## config.mk

```make
export PLATFORM = ihp-sg13g2
export DESIGN_NAME = inst_fetch
export DESIGN_NICKNAME = d
export VERILOG_FILES = /design/src/rtl/inst_fetch_pkg.sv /design/src/rtl/inst_fetch_pc_target_calc.sv /design/src/rtl/inst_fetch.sv
export SDC_FILE = /design/constraint.sdc
export NUM_CORES = 1
export LEC_CHECK = 0
export ABC_AREA = 1
export BUFFER_PORTS_ARGS = -buffer_cell sg13g2_buf_2
export CORE_AREA = 18 18 149 113
export DETAILED_ROUTE_END_ITERATION = 7
export DIE_AREA = 0 0 167 131
export PLACE_DENSITY = 0.56
export SETUP_SLACK_MARGIN = 0.1
export SYNTH_ARGS = -nofsm -noshare
export SYNTH_HDL_FRONTEND = slang
export SYNTH_SLANG_ARGS = --single-unit
```

## constraint.sdc

```tcl
create_clock -name clk -period 1.7 [get_ports clk]
set_input_delay 0 -clock clk [delete_from_list [all_inputs] [get_ports clk]]
set_output_delay 0 -clock clk [all_outputs]
set_load 0.02 [all_outputs]
```

## src/rtl/inst_fetch_pkg.sv

```systemverilog
// Shared definitions for the instruction fetch stage: state encoding,
// instruction/offset widths and the default reset PC.
package inst_fetch_pkg;

   typedef enum logic {
      FETCH = 1'b0,
      ISSUE = 1'b1
   } fetch_state_e;

   localparam int INST_WIDTH       = 16;
   localparam int BR_OFS_WIDTH     = 8;
   localparam int DEFAULT_RESET_PC = 0;

endpackage

```

## src/rtl/inst_fetch_pc_target_calc.sv

```systemverilog
// Combinational PC arithmetic: sequential increment and PC-relative branch
// target, both wrapping modulo 2^PC_WIDTH.
module pc_target_calc
   import inst_fetch_pkg::*;
#(
   parameter int PC_WIDTH = 8
) (
   input  logic [PC_WIDTH-1:0]     pc_i,
   input  logic [PC_WIDTH-1:0]     pc_out_i,
   input  logic [BR_OFS_WIDTH-1:0] offset_i,
   output logic [PC_WIDTH-1:0]     pc_inc_o,
   output logic [PC_WIDTH-1:0]     target_o
);

   logic [PC_WIDTH-1:0] ofsExt;

   // Signed cast sign-extends for wide PCs and truncates for narrow ones.
   assign ofsExt   = PC_WIDTH'($signed(offset_i));
   assign pc_inc_o = pc_i + PC_WIDTH'(1);
   assign target_o = pc_out_i + PC_WIDTH'(1) + ofsExt;

endmodule

```

## src/rtl/inst_fetch.sv

```systemverilog
// Instruction fetch stage: owns the PC, fetches over a req/ack handshake and
// presents one instruction at a time to the decoder, with branch redirect.
module inst_fetch
   import inst_fetch_pkg::*;
#(
   parameter int                 PC_WIDTH = 8,
   parameter logic [PC_WIDTH-1:0] RESET_PC = PC_WIDTH'(DEFAULT_RESET_PC)
) (
   input  logic                    clk,
   input  logic                    rst_n,
   output logic                    imem_req,
   output logic [PC_WIDTH-1:0]     imem_addr,
   input  logic [INST_WIDTH-1:0]   imem_rdata,
   input  logic                    imem_ack,
   input  logic                    stall,
   input  logic                    branch_taken,
   input  logic [BR_OFS_WIDTH-1:0] branch_offset,
   output logic [INST_WIDTH-1:0]   instruction,
   output logic                    inst_valid,
   output logic [PC_WIDTH-1:0]     pc_out
);

   fetch_state_e          state_q, state_d;
   logic [PC_WIDTH-1:0]   pc_q, pc_d;
   logic [PC_WIDTH-1:0]   pcOut_q, pcOut_d;
   logic [PC_WIDTH-1:0]   holdAddr_q, holdAddr_d;
   logic [INST_WIDTH-1:0] inst_q, inst_d;
   logic                  valid_q, valid_d;
   logic                  kill_q, kill_d;
   logic [PC_WIDTH-1:0]   pcInc;
   logic [PC_WIDTH-1:0]   brTarget;

   pc_target_calc #(
      .PC_WIDTH (PC_WIDTH)
   ) u_pc_target_calc (
      .pc_i     (pc_q),
      .pc_out_i (pcOut_q),
      .offset_i (branch_offset),
      .pc_inc_o (pcInc),
      .target_o (brTarget)
   );

   // While a killed request is in flight the address must stay on the old
   // word, so it comes from holdAddr_q rather than the already-redirected PC.
   // The request is gated by rst_n so it drops the instant reset asserts.
   assign imem_req    = rst_n && (state_q == FETCH);
   assign imem_addr   = kill_q ? holdAddr_q : pc_q;
   assign instruction = inst_q;
   assign inst_valid  = valid_q;
   assign pc_out      = pcOut_q;

   always_ff @(posedge clk or negedge rst_n) begin
      if (!rst_n) begin
         state_q    <= FETCH;
         pc_q       <= RESET_PC;
         pcOut_q    <= '0;
         holdAddr_q <= '0;
         inst_q     <= '0;
         valid_q    <= 1'b0;
         kill_q     <= 1'b0;
      end else begin
         state_q    <= state_d;
         pc_q       <= pc_d;
         pcOut_q    <= pcOut_d;
         holdAddr_q <= holdAddr_d;
         inst_q     <= inst_d;
         valid_q    <= valid_d;
         kill_q     <= kill_d;
      end
   end

   // A branch always retargets the PC; what else happens depends on whether
   // a response is arriving now, still outstanding, or already presented.
   always_comb begin
      state_d    = state_q;
      pc_d       = pc_q;
      pcOut_d    = pcOut_q;
      holdAddr_d = holdAddr_q;
      inst_d     = inst_q;
      valid_d    = valid_q;
      kill_d     = kill_q;

      unique case (state_q)
         FETCH: begin
            if (imem_ack) begin
               if (kill_q || branch_taken) begin
                  kill_d = 1'b0;
                  if (branch_taken) begin
                     pc_d = brTarget;
                  end
               end else begin
                  inst_d  = imem_rdata;
                  pcOut_d = pc_q;
                  pc_d    = pcInc;
                  valid_d = 1'b1;
                  state_d = ISSUE;
               end
            end else if (branch_taken) begin
               pc_d       = brTarget;
               kill_d     = 1'b1;
               holdAddr_d = imem_addr;
            end
         end
         ISSUE: begin
            if (branch_taken) begin
               pc_d    = brTarget;
               valid_d = 1'b0;
               state_d = FETCH;
            end else if (!stall) begin
               valid_d = 1'b0;
               state_d = FETCH;
            end
         end
      endcase
   end

endmodule
```

After elaboration in Yosys (flattened, before gate mapping)
Index checks and enable logic that the tools add are counted.

Bitwise gates (word level): 3. Muxes and demuxes: 18. $add $sub $neg: 3. Equal/unequal tests: 4. Reductions and logical operators: 7.

Operators by type and width (count): 2-to-1 mux 8 bit (4); adder 8 x 1 -> 8 bit, second input constant (2); one-hot mux 8 bit (2 select lines) (1); AND reduction 3 bit (4); 2-to-1 mux 1 bit (11); adder 8 bit (1); != test 2 bit, second input constant (2); one-hot mux 1 bit (2 select lines) (2); != test 3 bit, second input constant (1); inverter 1 bit (3); != test 2 x 1 -> 1 bit, second input constant (1); nonzero test 2 bit (1); logical AND 1 bit (1); logical OR 1 bit (1).

Word-level logic and storage cells: 42. Bits in registers: 43.

Logic depth before layout (Yosys ltp)
Gate-level depths: netlist (run 1).

Depth after elaboration: 6. Mapped depth: 15. Gate-level depth less buffers: 15.

Modules after synthesis
From an unflattened synthesis (run 1), not the netlist that was laid out.

Cells, all modules: 271. Area total of the unflattened synthesis: 4125.9 um^2.

Modules (own cells, without submodules): inst_fetch (cells an instance 220, area an instance 3559.8 um^2, times used 1); pc_target_calc (cells an instance 51, area an instance 566.1 um^2, times used 1).

Worst setup path before layout (run 1)
Ideal clock, no wire load.

Path kind: register to register. Start: register pcOut_q[0] (netlist: pc_out[0]). End: register pc_q[7]. Data arrival time: 1086 ps. Path slack: 496 ps. Cell stages (with the launch flop): 16. Library setup time: 118 ps. Buffers on the path: 0. Cell sequence: dfrbpq_1 -> nor2_2 -> o21ai_1 -> nand2_2 -> nand2_2 -> nand2_2 -> nand2_2 -> nand2_2 -> nand2_2 -> nand2_2 -> nand2_2 -> nand2_2 -> nand2_2 -> nand2_2 -> nor2b_2 -> nor2b_2.

Cells in the longest elaborated chain, start to end: 6.

Ends and longest elaborated chain: from (decl) (RTL line inst_fetch.sv:25) `logic [PC_WIDTH-1:0] pcOut_q, pcOut_d;`; from (signal assigned) (RTL line inst_fetch.sv:64) `pcOut_q <= pcOut_d;`; adder 8 x 1 -> 8 bit * (RTL line inst_fetch_pc_target_calc.sv:20) `assign target_o = pc_out_i + PC_WIDTH'(1) + ofsExt;`; adder 8 bit * (RTL line inst_fetch_pc_target_calc.sv:20); 2-to-1 mux 8 bit * (RTL line inst_fetch.sv:88, inst_fetch.sv:98, inst_fetch.sv:105); 2-to-1 mux 8 bit (RTL line inst_fetch.sv:86) `if (kill_q || branch_taken) begin`; 2-to-1 mux 8 bit (RTL line inst_fetch.sv:85) `if (imem_ack) begin`; one-hot mux 8 bit (2 select lines) * (RTL line inst_fetch.sv:83) `unique case (state_q)`; named net pc_d[7] (RTL line inst_fetch.sv:24) `logic [PC_WIDTH-1:0] pc_q, pc_d;`; to (signal assigned) (RTL line inst_fetch.sv:63) `pc_q <= pc_d;`; to (decl) (RTL line inst_fetch.sv:24).

Mark *: on every way through the listed nets, which the timed path passes. The rest lies on a longest branch. A chain may end at the register's enable or synchronous reset.

Worst setup path after layout (run 1)
Start: register state_q. End: register inst_q[15] (netlist: instruction[15]).

Cells in the longest elaborated chain, start to end: 2.

Ends and longest elaborated chain: from (decl) (RTL line inst_fetch.sv:23) `fetch_state_e state_q, state_d;`; from (signal assigned) (RTL line inst_fetch.sv:62) `state_q <= state_d;`; inverter 1 bit (no source line); AND reduction 3 bit (no source line); to (signal assigned) (RTL line inst_fetch.sv:66) `inst_q <= inst_d;`; to (decl) (RTL line inst_fetch.sv:27) `logic [INST_WIDTH-1:0] inst_q, inst_d;`.

No other way between the ends.

==> results of run 1 <==
-- logic make-up (layout without fill, tap and decap cells) --
group | Yosys count | after routing
flip-flops | 43 | 43
multiplexers | 24 | 24
AND/OR/NAND/NOR | 68 | 68
buffers and inverters | 26 | 131
XOR/XNOR | 8 | 8
AO/OA/AOI/OAI | 38 | 38
-- placed cells by master (no fill, tap or decap), drive strengths merged --
| cell type | count |
|---|---|
| buf | 86 |
| a22oi | 3 |
| nand3b | 1 |
| mux2 | 24 |
| inv | 25 |
| nor2b | 4 |
| nand2 | 35 |
| nand2b | 1 |
| o21ai | 19 |
| nand3 | 10 |
| nor3 | 2 |
| a21oi | 15 |
| dlygate4sd3 | 20 |
| dfrbpq | 43 |
| a21o | 1 |
| nor2 | 15 |
| xnor2 | 3 |
| xor2 | 5 |
-- sequential cells by signal, indices dropped and copies added (netlist names) --
name and flops:
holdAddr_q 8, state_q 1, instruction 16, pc_q 8
kill_q 1, pc_out 8, inst_valid 1
-- power by group --
part,switching [mW],internal [mW],total (mW)
Combinational,0.607,0.481,1.09
Clock,0.238,0.203,0.442
Sequential,0.158,1.87,2.02
-- layout make-up --
cell class              instances  area share (%)
repair buffers                 97           20.48
multi-input cells             138           30.82
inverters                      20           2.305
clock inverters                 5          0.5576
clock buffers                   9           2.677
flip-flops and latches         43           43.16
-- worst max-delay path, stage by stage (launching register included) --
cell and delay [ns]:
dfrbpq_1 0.21, inv_1 0.07, nand3_1 0.20, nor2_2 0.24
buf_1 0.26, mux2_1 0.22
-- per-layer routing --
layer / global-route usage [%] / share of wire, %
Metal2: 10.78 / 47
Metal4: 0 / 0.58
Metal5: 0 / 0
Metal3: 9.028 / 53
-- worst paths after layout --
kind,endpoint,from
hold / removal,pc_q[0],branch_offset[0]
hold reg to reg,inst_valid,inst_valid
min in group asynchronous,pc_out[5],rst_n
max in group asynchronous,instruction[1],rst_n
setup / recovery,instruction[15],state_q
setup reg to reg,instruction[15],state_q
==> qor.csv, run 1 <==
stage;metric;value;unit
run_status;outcome;finished clean;
worst_setup_path;reg2reg path depth;5;
yosys;Avg Cell Area, Syn;18.25;um^2
yosys;leading post-synthesis cells by cell area;dfrbpq_1, mux2_1, o21ai_1;
floorplanning;Die X;167;um
cells_and_area;final cell count without fillers;312;
yosys;simple-gate share of the synthesized area;15.85;%
flow_run;max_cap viols;0;
cts;# H-tree levels;3;
yosys;Yosys top cell by area;dfrbpq_1;
cts;Post-CTS Hold Fix Bufs;20;
routing;first drt pass iteration count;4;
placement;Area after DPL;4396;um^2
floorplanning;Die Y;131;um
routing;drc violations;0;
worst_setup_path;Reg2Reg Setup Slack;0.37;ns
yosys;dominant cell by count in the synthesized netlist;dfrbpq_1;
cells_and_area;area occupied by multi-input gates;1504;um^2
cts;root buf cell;buf_4;
cells_and_area;antenna diode instance count;0;
power_and_ir_drop;Lkg Pwr;465.0;nW
floorplanning;core area;11840;um^2
yosys;Seq/Total Area, Yosys;55.77;%
cells_and_area;fill count;733;
grt;GRT Util Overall;4.911;%
grt;vias in the first global route;1832;
placement;DP Wirelength;5908;um
placement;GPL Wtd Cong;0.5236;
worst_setup_path;CP Class;reg2reg;
timing;Slew HR;80.26;%
yosys;main combinational cell family by area after synthesis;simple AND/OR/NAND/NOR gates;
cts;post-CTS resize count;0;
timing;final setup violation count;0;
timing;Fmax;753.9;MHz
cts;worst-skew pair later-pin latency;0.23;ns
timing;hold_ws;0.05933;ns
grt;pin count of the biggest net entering global routing;9;
cts;Max Root-Sink Buffers;2;
routing;DRT iter0 DRCs;49;
routing;Metal4 wire length;45;um
cells_and_area;fin util;41.21;%
timing;Fin Clk Skew;0.005098;ns
routing;Metal3 routed WL;4092;um
cells_and_area;final net count;338;
yosys;Mapped Area;3778;um^2
yosys;cells after synthesis;207;
routing;Final ANT Viol Nets;0;
yosys;Synth top area share;55.77;%
floorplanning;die area;21880;um^2
yosys;post-synthesis mux area share;11.53;%
placement;Place WS;0.4088;ns
routing;Vias/cell;5.522;
cells_and_area;Sequential Area;2107;um^2
yosys;Netlist cell types;24;
routing;WL/cell;24.92;um
timing;Slew Limit Fails;0;
routing;DRT Metal2 WL;3637;um
worst_setup_path;CP startpoint kind;flip-flop;
grt;grt ovf;0;
hold_path;class of the worst hold path;in2reg;
cts;Num CTS Buffers;9;
yosys;Yosys warning count;1;
timing;max-fanout violation count;0;
yosys;flops & latches, synth;43;
floorplanning;initial core utilization;31.89;%
worst_setup_path;Max FO, Critical Path;8;
grt;first-pass GRT wire length;11820;um
timing;Hold Vio Cnt, Final;0;
grt;initial antenna violation count;0;
power_and_ir_drop;Power, Total;3.555;mW
placement;placed insts;278;
worst_setup_path;CP Capture Type;flip-flop;
cells_and_area;share of post-route cells with drive strength above 1;29.49;%
cts;Worst-path clk slew;0.05;ns
floorplanning;tap cell count;0;
timing;final period utilization;78.03;%
cells_and_area;Syn-to-layout area delta;29.20;%
timing;Tightest Pin Transition;0.4949;ns
timing;Setup TNS;0;ns
timing;setup slack after layout;0.3735;ns
cts;TritonCTS sink count;43;
yosys;Synth Flop Type;dfrbpq_1;
cells_and_area;final instance area;4881;um^2
placement;port bufs;62;
timing;RSZ-0062 raised after global routing;no;
power_and_ir_drop;peak supply drop;8.875;mV
routing;via count;1723;
yosys;Compound-Gate Fraction of Synth Area;9.363;%
cts;TritonCTS clock tree;done;
floorplanning;row cnt;24;
hold_path;WHS Path Cells;5;
routing;final WL;7775;um
floorplanning;# IOs;63;
cts;# Post-CTS Setup Buffers;0;
worst_setup_path;CP arrival;1.44;ns
timing;Tmin final;1.326;ns
worst_setup_path;CP required;1.82;ns
power_and_ir_drop;PD cells;728.3;nW/um^2
yosys;syn nets;236;
yosys;XOR/XNOR share of the synthesized area;3.074;%
yosys;top cells by count, synth;dfrbpq_1, mux2_1, nand2_1;
Power figures use the tool's default switching activity.
==> run 2: changes to the inputs <==
==> constraint.sdc (replaced) <==
create_clock -name clk -period 1.3 [get_ports clk]
set_input_delay 0 -clock clk [delete_from_list [all_inputs] [get_ports clk]]
set_output_delay 0 -clock clk [all_outputs]
set_load 0.02 [all_outputs]
==> run 2 against run 1 <==
  * Design area grew 3.4%
  * Setup slack lost 0.25 ns
  * Worst hold slack lost 0.039 ns
  * Sequential share of layout area shrank 1.3 points
  * Largest cell class unchanged
  * Highest routed layer unchanged
  * Maximum frequency grew 13%
  * Cell count grew 6.1%
  * Register-to-register slack lost 0.25 ns
==> qor.csv, run 2 (synthesized netlist as in run 1, its figures left out) <==
stage;metric;value;unit;change
timing;RSZ-0062 raised after global routing;yes;;
grt;grt ovf;0;;unchanged
timing;Fin Clk Skew;0.004494;ns;-0.0006040 ns
worst_setup_path;Max FO, Critical Path;4;;-4
routing;DRT iter0 DRCs;62;;+27%
worst_setup_path;CP startpoint kind;flip-flop;;
timing;Fmax;851.4;MHz;+13%
routing;first drt pass iteration count;4;;unchanged
floorplanning;Die X;167;um;unchanged
floorplanning;row cnt;24;;unchanged
grt;initial antenna violation count;0;;unchanged
cts;# H-tree levels;3;;unchanged
cts;Worst-path clk slew;0.05;ns;about the same
cells_and_area;fill count;733;;unchanged
floorplanning;die area;21880;um^2;unchanged
cts;TritonCTS sink count;43;;unchanged
routing;via count;1802;;+4.6%
floorplanning;Die Y;131;um;unchanged
flow_run;max_cap viols;0;;unchanged
timing;Setup TNS;0;ns;unchanged
worst_setup_path;Top delay family on crit path;simple AND/OR/NAND/NOR gates;;
worst_setup_path;CP Capture Type;flip-flop;;
cts;Max Root-Sink Buffers;2;;unchanged
cells_and_area;share of post-route cells with drive strength above 1;30.82;%;+1.3 points
timing;final setup violation count;0;;unchanged
power_and_ir_drop;peak supply drop;5.661;mV;-36%
cells_and_area;most frequent cells in the layout;buf_2, dfrbpq_1, buf_1, mux2_1;;
cts;TritonCTS clock tree;done;;
routing;Metal4 wire length;27;um;-40%
grt;GRT Util Overall;5.082;%;+0.17 points
power_and_ir_drop;Lkg Pwr;454.8;nW;-2.2%
routing;Metal3 routed WL;4420;um;+8.0%
grt;vias in the first global route;1994;;+8.8%
cells_and_area;most common cell after layout, fill and taps aside;buf_2;;
cells_and_area;max FFs per register;16;;unchanged
cts;root buf cell;buf_4;;
cells_and_area;final instance area;5046;um^2;+3.4%
timing;max-fanout violation count;0;;unchanged
worst_setup_path;Top cell by count, worst path;nand2_2;;
placement;port bufs;62;;unchanged
timing;Tightest Pin Transition;0.2463;ns;-0.2486 ns
run_status;outcome;finished clean;;
worst_setup_path;crit path cell chain;nor2_2 > o21ai_1 > nand2_2 > nand2_2 > nand2_2 > nand2_2 > nand2_2 > nand2_2 > nand2_2 > nand2_2 > nand2_2 > nand2_2 > nand2_2 > nor2b_2 > nor2b_2;;
floorplanning;# IOs;63;;unchanged
worst_setup_path;CP arrival;1.29;ns;-0.15 ns
grt;first-pass GRT wire length;12330;um;+4.3%
routing;WL/cell;24.17;um;-3.0%
timing;Tmin final;1.175;ns;-0.1519 ns
grt;pin count of the biggest net entering global routing;9;;unchanged
routing;DRT Metal2 WL;3552;um;-2.3%
routing;Vias/cell;5.444;;-1.4%
timing;final period utilization;90.35;%;+12 points
placement;GPL Wtd Cong;0.5181;;-1.1%
routing;Final ANT Viol Nets;0;;unchanged
cells_and_area;final net count;357;;+5.6%
timing;Slew HR;90.18;%;+9.9 points
routing;drc violations;0;;unchanged
worst_setup_path;max incr delay on CP;0.21;ns;-0.05 ns
worst_setup_path;Critical Path Slowest Stage Cell;dfrbpq_2;;
placement;Area after DPL;4480;um^2;+1.9%
routing;final WL;8000;um;+2.9%
cells_and_area;Syn-to-layout area delta;33.57;%;
timing;Hold Vio Cnt, Final;0;;unchanged
placement;DP Wirelength;6027;um;+2.0%
worst_setup_path;Buffers & Inverters on Critical Path;0;;-2
worst_setup_path;CP Class;reg2reg;;
cts;worst-skew pair later-pin latency;0.23;ns;about the same
power_and_ir_drop;PD cells;937.4;nW/um^2;+29%
floorplanning;core area;11840;um^2;unchanged
floorplanning;tap cell count;0;;unchanged
cts;Num CTS Buffers;9;;unchanged
hold_path;class of the worst hold path;in2async;;
cells_and_area;antenna diode instance count;0;;unchanged
worst_setup_path;CP required;1.42;ns;-0.40 ns
floorplanning;initial core utilization;31.89;%;unchanged
timing;Slew Limit Fails;0;;unchanged
timing;hold_ws;0.02005;ns;-0.03928 ns
## run 2: cell count changes in the layout (fill, tap and decap cells not counted), sizes merged
| cell | delta |
|---|---|
| buf | +20 |
| dlygate4sd3 | -1 |
## run 2: layer usage
| layer | share of wire, % | GRT usage [%] | up-vias |
|---|---|---|---|
| Metal5 | 0 | 0 | - |
| Metal4 | 0.34 | 0 | 0 |
| Metal3 | 55 | 9.799 | 10 |
| Metal2 | 44 | 10.55 | 824 |
| Metal1 | - | - | 968 |
## run 2: per-stage QoR
stage          power, mW  instances  util [%]  worst slack (ns)
2_1_floorplan      3.536        207         -            0.1036
3_3_place_gp       4.086        288     37.82            0.1101
3_5_place_dp       4.097        288     37.82           0.06416
4_1_cts            4.731        322     41.85            0.1103
5_1_grt            5.014        331     42.60           0.01125
6_report           4.730        331     42.60            0.1254
## run 2: report_power, final
| part | switching, mW | internal (mW) | total [mW] |
|---|---|---|---|
| logic | 0.835 | 0.679 | 1.51 |
| clock network | 0.305 | 0.266 | 0.571 |
| registers | 0.196 | 2.45 | 2.65 |
| total | 1.34 | 3.39 | 4.73 |
## run 2: worst paths after layout
| path | slack [ns] | start | depth (start not counted) | end |
|---|---|---|---|---|
| max reg2reg | 0.13 | pc_out[1] | 15 | pc_q[7] |
| min in group clk | 0.07 | branch_offset[0] | 5 | pc_q[0] |
| max in group asynchronous | 0.91 | rst_n | 3 | pc_q[3] |
| min | 0.02 | rst_n | 1 | instruction[5] |
| min reg2reg | 0.31 | inst_valid | 2 | inst_valid |
| max | 0.13 | pc_out[1] | 15 | pc_q[7] |
## run 2: repair_timing
action	CTS	global route
setup buffers	2	8
hold buffers	18	1
pin swaps	2	3
resized for setup	3	5
endpoints found under the setup margin	1	15
endpoints found under the hold margin	19	1
## run 2: area by class of cell
cell class / instances / area, um^2 / share of cell area [%]
Sequential cell: 43 / 2112 / 41.86
Clock buffer: 9 / 130.6 / 2.589
Multi-Input combinational cell: 138 / 1515 / 30.03
Timing Repair Buffer: 116 / 1149 / 22.76
Clock inverter: 5 / 27.22 / 0.5394
Inverter: 20 / 112.5 / 2.229
==> run 3: changes to the inputs <==
--- a/config.mk
+++ b/config.mk
@@ -5,12 +5,11 @@
 export SDC_FILE = /design/constraint.sdc
 export NUM_CORES = 1
 export LEC_CHECK = 0
-export ABC_AREA = 1
 export BUFFER_PORTS_ARGS = -buffer_cell sg13g2_buf_2
-export CORE_AREA = 18 18 149 113
+export CORE_AREA = 18 18 122 94
 export DETAILED_ROUTE_END_ITERATION = 7
-export DIE_AREA = 0 0 167 131
-export PLACE_DENSITY = 0.56
+export DIE_AREA = 0 0 140 112
+export PLACE_DENSITY = 0.83
 export SETUP_SLACK_MARGIN = 0.1
 export SYNTH_ARGS = -nofsm -noshare
 export SYNTH_HDL_FRONTEND = slang
==> run 3 against run 2 <==
  * Worst hold slack better by 0.0043 ns
  * Setup slack better by 0.023 ns
  * Combinational power is 12% higher
  * Clock power hardly changed
  * Design area is 2.8% higher
  * Wire length is 0.56% lower
  * Count of clock-buffer cells in the layout stayed put
  * Synthesized cell count is 11% lower
  * Cell count is 5.4% lower
  * Synthesized area is 2.5% higher
  * Largest cell class unchanged
  * Clock skew is 0.0026 ns higher
==> qor.csv, run 3 <==
stage;metric;value;unit;change
run_status;outcome;finished clean;;
cts;worst-skew pair later-pin latency;0.23;ns;about the same
yosys;flops & latches, synth;43;;unchanged
worst_setup_path;CP startpoint kind;flip-flop;;
placement;Place WS;0.02561;ns;-0.03855 ns
power_and_ir_drop;Lkg Pwr;182.3;nW;-60%
worst_setup_path;CP arrival;1.24;ns;-0.05 ns
cells_and_area;max FFs per register;16;;unchanged
floorplanning;# IOs;63;;unchanged
worst_setup_path;max incr delay on CP;0.20;ns;about the same
routing;uppermost layer routed;Metal4;;
power_and_ir_drop;Net Sw Frac;27.77;%;-0.47 points
routing;first drt pass iteration count;4;;unchanged
timing;final setup violation count;0;;unchanged
placement;port bufs;62;;unchanged
timing;Fin Clk Skew;0.007106;ns;+0.002612 ns
routing;DRT iter0 DRCs;115;;+85%
cts;Max Root-Sink Buffers;2;;unchanged
routing;Metal3 routed WL;3676;um;-17%
cells_and_area;antenna diode instance count;0;;unchanged
routing;Metal4 wire length;131;um;+390%
floorplanning;initial core utilization;52.02;%;+20 points
routing;Final ANT Viol Nets;0;;unchanged
worst_setup_path;reg2reg start;pc_q[0];;
floorplanning;row cnt;19;;-21%
timing;Slew Limit Fails;0;;unchanged
cells_and_area;most common cell after layout, fill and taps aside;buf_2;;
cells_and_area;most frequent cells in the layout;buf_2, mux2_1, dfrbpq_1, buf_1, dlygate4sd3_1;;
grt;initial antenna violation count;0;;unchanged
yosys;cells after synthesis;184;;-11%
routing;DRT Metal2 WL;4146;um;+17%
worst_setup_path;Reg2Reg Setup Slack;0.15;ns;+0.02 ns
yosys;syn nets;213;;-9.7%
timing;hold_ws;0.02432;ns;+0.004274 ns
floorplanning;tap cell count;0;;unchanged
timing;Fmax;868.3;MHz;+2.0%
yosys;Compound-Gate Fraction of Synth Area;5.479;%;-3.9 points
floorplanning;die area;15680;um^2;-28%
cts;root buf cell;buf_4;;
floorplanning;core area;7446;um^2;-37%
worst_setup_path;Top cell by count, worst path;nor2b_2;;
hold_path;class of the worst hold path;in2reg;;
placement;GPL Wtd Cong;0.5063;;-2.3%
grt;GRT Util Overall;7.198;%;+2.1 points
timing;Hold Vio Cnt, Final;0;;unchanged
grt;first-pass GRT wire length;12230;um;-0.82%
cells_and_area;Syn-to-layout area delta;33.86;%;
grt;grt ovf;0;;unchanged
yosys;Seq/Total Area, Yosys;54.38;%;-1.4 points
placement;DP Wirelength;5845;um;-3.0%
floorplanning;Die X;140;um;-16%
cts;# H-tree levels;3;;unchanged
yosys;simple-gate share of the synthesized area;12.74;%;-3.1 points
power_and_ir_drop;clock power share;11.3;%;-0.8 points
power_and_ir_drop;peak supply drop;8.633;mV;+52%
grt;vias in the first global route;1828;;-8.3%
yosys;Yosys top cell by area;dfrbpq_1;;
hold_path;WHS Path Cells;3;;
yosys;Synth Flop Type;dfrbpq_1;;
timing;final period utilization;88.59;%;-1.8 points
yosys;main combinational cell family by area after synthesis;multiplexers;;
routing;via count;1723;;-4.4%
timing;setup slack after layout;0.1483;ns;+0.02288 ns
worst_setup_path;CP required;1.39;ns;-0.03 ns
timing;Tightest Pin Transition;0.2457;ns;-0.0006232 ns
flow_run;max_cap viols;0;;unchanged
hold_path;Worst Min Path Start;imem_ack;;
cells_and_area;final net count;339;;-5.0%
yosys;Avg Cell Area, Syn;21.05;um^2;+15%
timing;max-fanout violation count;0;;unchanged
yosys;dominant cell by count in the synthesized netlist;dfrbpq_1;;
yosys;post-synthesis mux area share;18.27;%;+6.7 points
floorplanning;Die Y;112;um;-15%
grt;pin count of the biggest net entering global routing;9;;unchanged
cts;TritonCTS sink count;43;;unchanged
yosys;top cells by count, synth;dfrbpq_1, mux2_1, xnor2_1;;
power_and_ir_drop;Seq pwr share;55.0;%;-0.9 points
routing;Vias/cell;5.505;;+1.1%
worst_setup_path;Max FO, Critical Path;3;;-1
worst_setup_path;crit path cell chain;nor2b_2 > nor2b_2 > and4_2 > nand3_1 > xnor2_1 > nor2_1 > nor4_2;;
timing;RSZ-0062 raised after global routing;yes;;
placement;Area after DPL;4540;um^2;+1.3%
yosys;leading post-synthesis cells by cell area;dfrbpq_1, mux2_1, xnor2_1;;
yosys;Yosys warning count;1;;unchanged
worst_setup_path;CP Capture Type;flip-flop;;
routing;drc violations;0;;unchanged
worst_setup_path;CP Class;reg2reg;;
cells_and_area;final instance area;5186;um^2;+2.8%
timing;Slew HR;90.20;%;about the same
cells_and_area;share of post-route cells with drive strength above 1;30.35;%;-0.46 points
cts;TritonCTS clock tree;done;;
power_and_ir_drop;Psw;1.395;mW;+4.4%
routing;final WL;7955;um;-0.56%
yosys;Mapped Area;3874;um^2;+2.5%
hold_path;WHS Endpoint;kill_q;;
worst_setup_path;Reg2Reg Capture Point;pc_q[6];;
yosys;Netlist cell types;28;;+17%
power_and_ir_drop;share of power burned in combinational logic;33.7;%;+1.7 points
power_and_ir_drop;PD cells;968.4;nW/um^2;+3.3%
timing;Tmin final;1.152;ns;-0.02288 ns
yosys;Synth top area share;54.38;%;-1.4 points
cells_and_area;fin util;69.64;%;+27 points
cts;Num CTS Buffers;9;;unchanged
cts;Worst-path clk slew;0.05;ns;about the same
worst_setup_path;Critical Path Slowest Stage Cell;dfrbpq_2;;
timing;Setup TNS;0;ns;unchanged
yosys;XOR/XNOR share of the synthesized area;7.869;%;+4.8 points
power_and_ir_drop;Pint;3.627;mW;+6.9%
worst_setup_path;reg2reg path depth;7;;-8
routing;WL/cell;25.42;um;+5.2%
==> run 3: changes by cell type after synthesis, sizes merged, moves of 2 or more <==
| cell | delta |
|---|---|
| xor2 | +2 |
| a21oi | -8 |
| xnor2 | +11 |
| nand2b | +6 |
| o21ai | -9 |
| nand2 | -24 |
| mux2 | +15 |
| nand4 | +2 |
| a22oi | -2 |
| or2 | +2 |
| inv | -20 |
| nand3 | -6 |
| and2 | +4 |
==> run 3: stage by stage <==
step / cells / total power [mW]
6_report: 313 / 5.022
5_1_grt: 313 / 5.286
2_1_floorplan: 184 / 3.719
3_5_place_dp: 259 / 4.305
4_1_cts: 295 / 4.933
3_3_place_gp: 259 / 4.252
==> run 3: worst max path at each step <==
stage | start | end | slack, ns
after global routing | pc_q[0] | pc_q[7] | 0.04
after detailed placement | pc_q[0] | pc_q[6] | 0.03
after CTS | pc_out[1] | pc_q[6] | 0.1
after floorplan | pc_out[1] | pc_q[5] | 0.16
after global placement | pc_out[0] | pc_q[7] | 0.09
final | pc_q[0] | pc_q[6] | 0.15
==> run 3: what timing repair did <==
| action | in CTS | in global routing |
|---|---|---|
| gates cloned | 0 | 0 |
| setup endpoints to repair | 3 | 6 |
| pin swaps | 6 | 9 |
| setup buffers | 3 | 18 |
| hold endpoints to repair | 21 | 0 |
| gates resized for setup | 3 | 6 |
| hold buffers | 19 | 0 |
==> run 3: critical path, delay by kind of cell (launching register included) <==
family        cells  cell delay, ns
simple gates      6            0.71
flops             1            0.20
xor+xnor          1            0.09
==> run 3: layer usage <==
layer | track usage (%) | vias to the layer above
Metal2 | 18.39 | 767
Metal4 | 0 | 0
Metal5 | 0 | -
Metal3 | 11.33 | 28
Metal1 | - | 928
==> run 3: logic make-up after synthesis <==
family	after synthesis
simple gates	54
xor+xnor	21
flops	43
compound gates	21
buf+inv	6
mux	39
==> run 3: final cells by class <==
class | instances | area, um^2
Clock buffer | 9 | 130.6
Timing Repair Buffer | 121 | 1181
Sequential cell | 43 | 2114
Fill cell | 331 | 2261
Multi-Input combinational cell | 135 | 1733
Clock inverter | 5 | 27.22
==> run 3: power by group through the flow <==
stage | clock [mW] | sequential [mW] | combinational [mW]
after floorplan | 0 | 2.83 | 0.884
after global placement | 0 | 2.76 | 1.50
after detailed placement | 0 | 2.77 | 1.53
after CTS | 0.582 | 2.77 | 1.59
after global routing | 0.634 | 2.82 | 1.84
final | 0.568 | 2.76 | 1.69
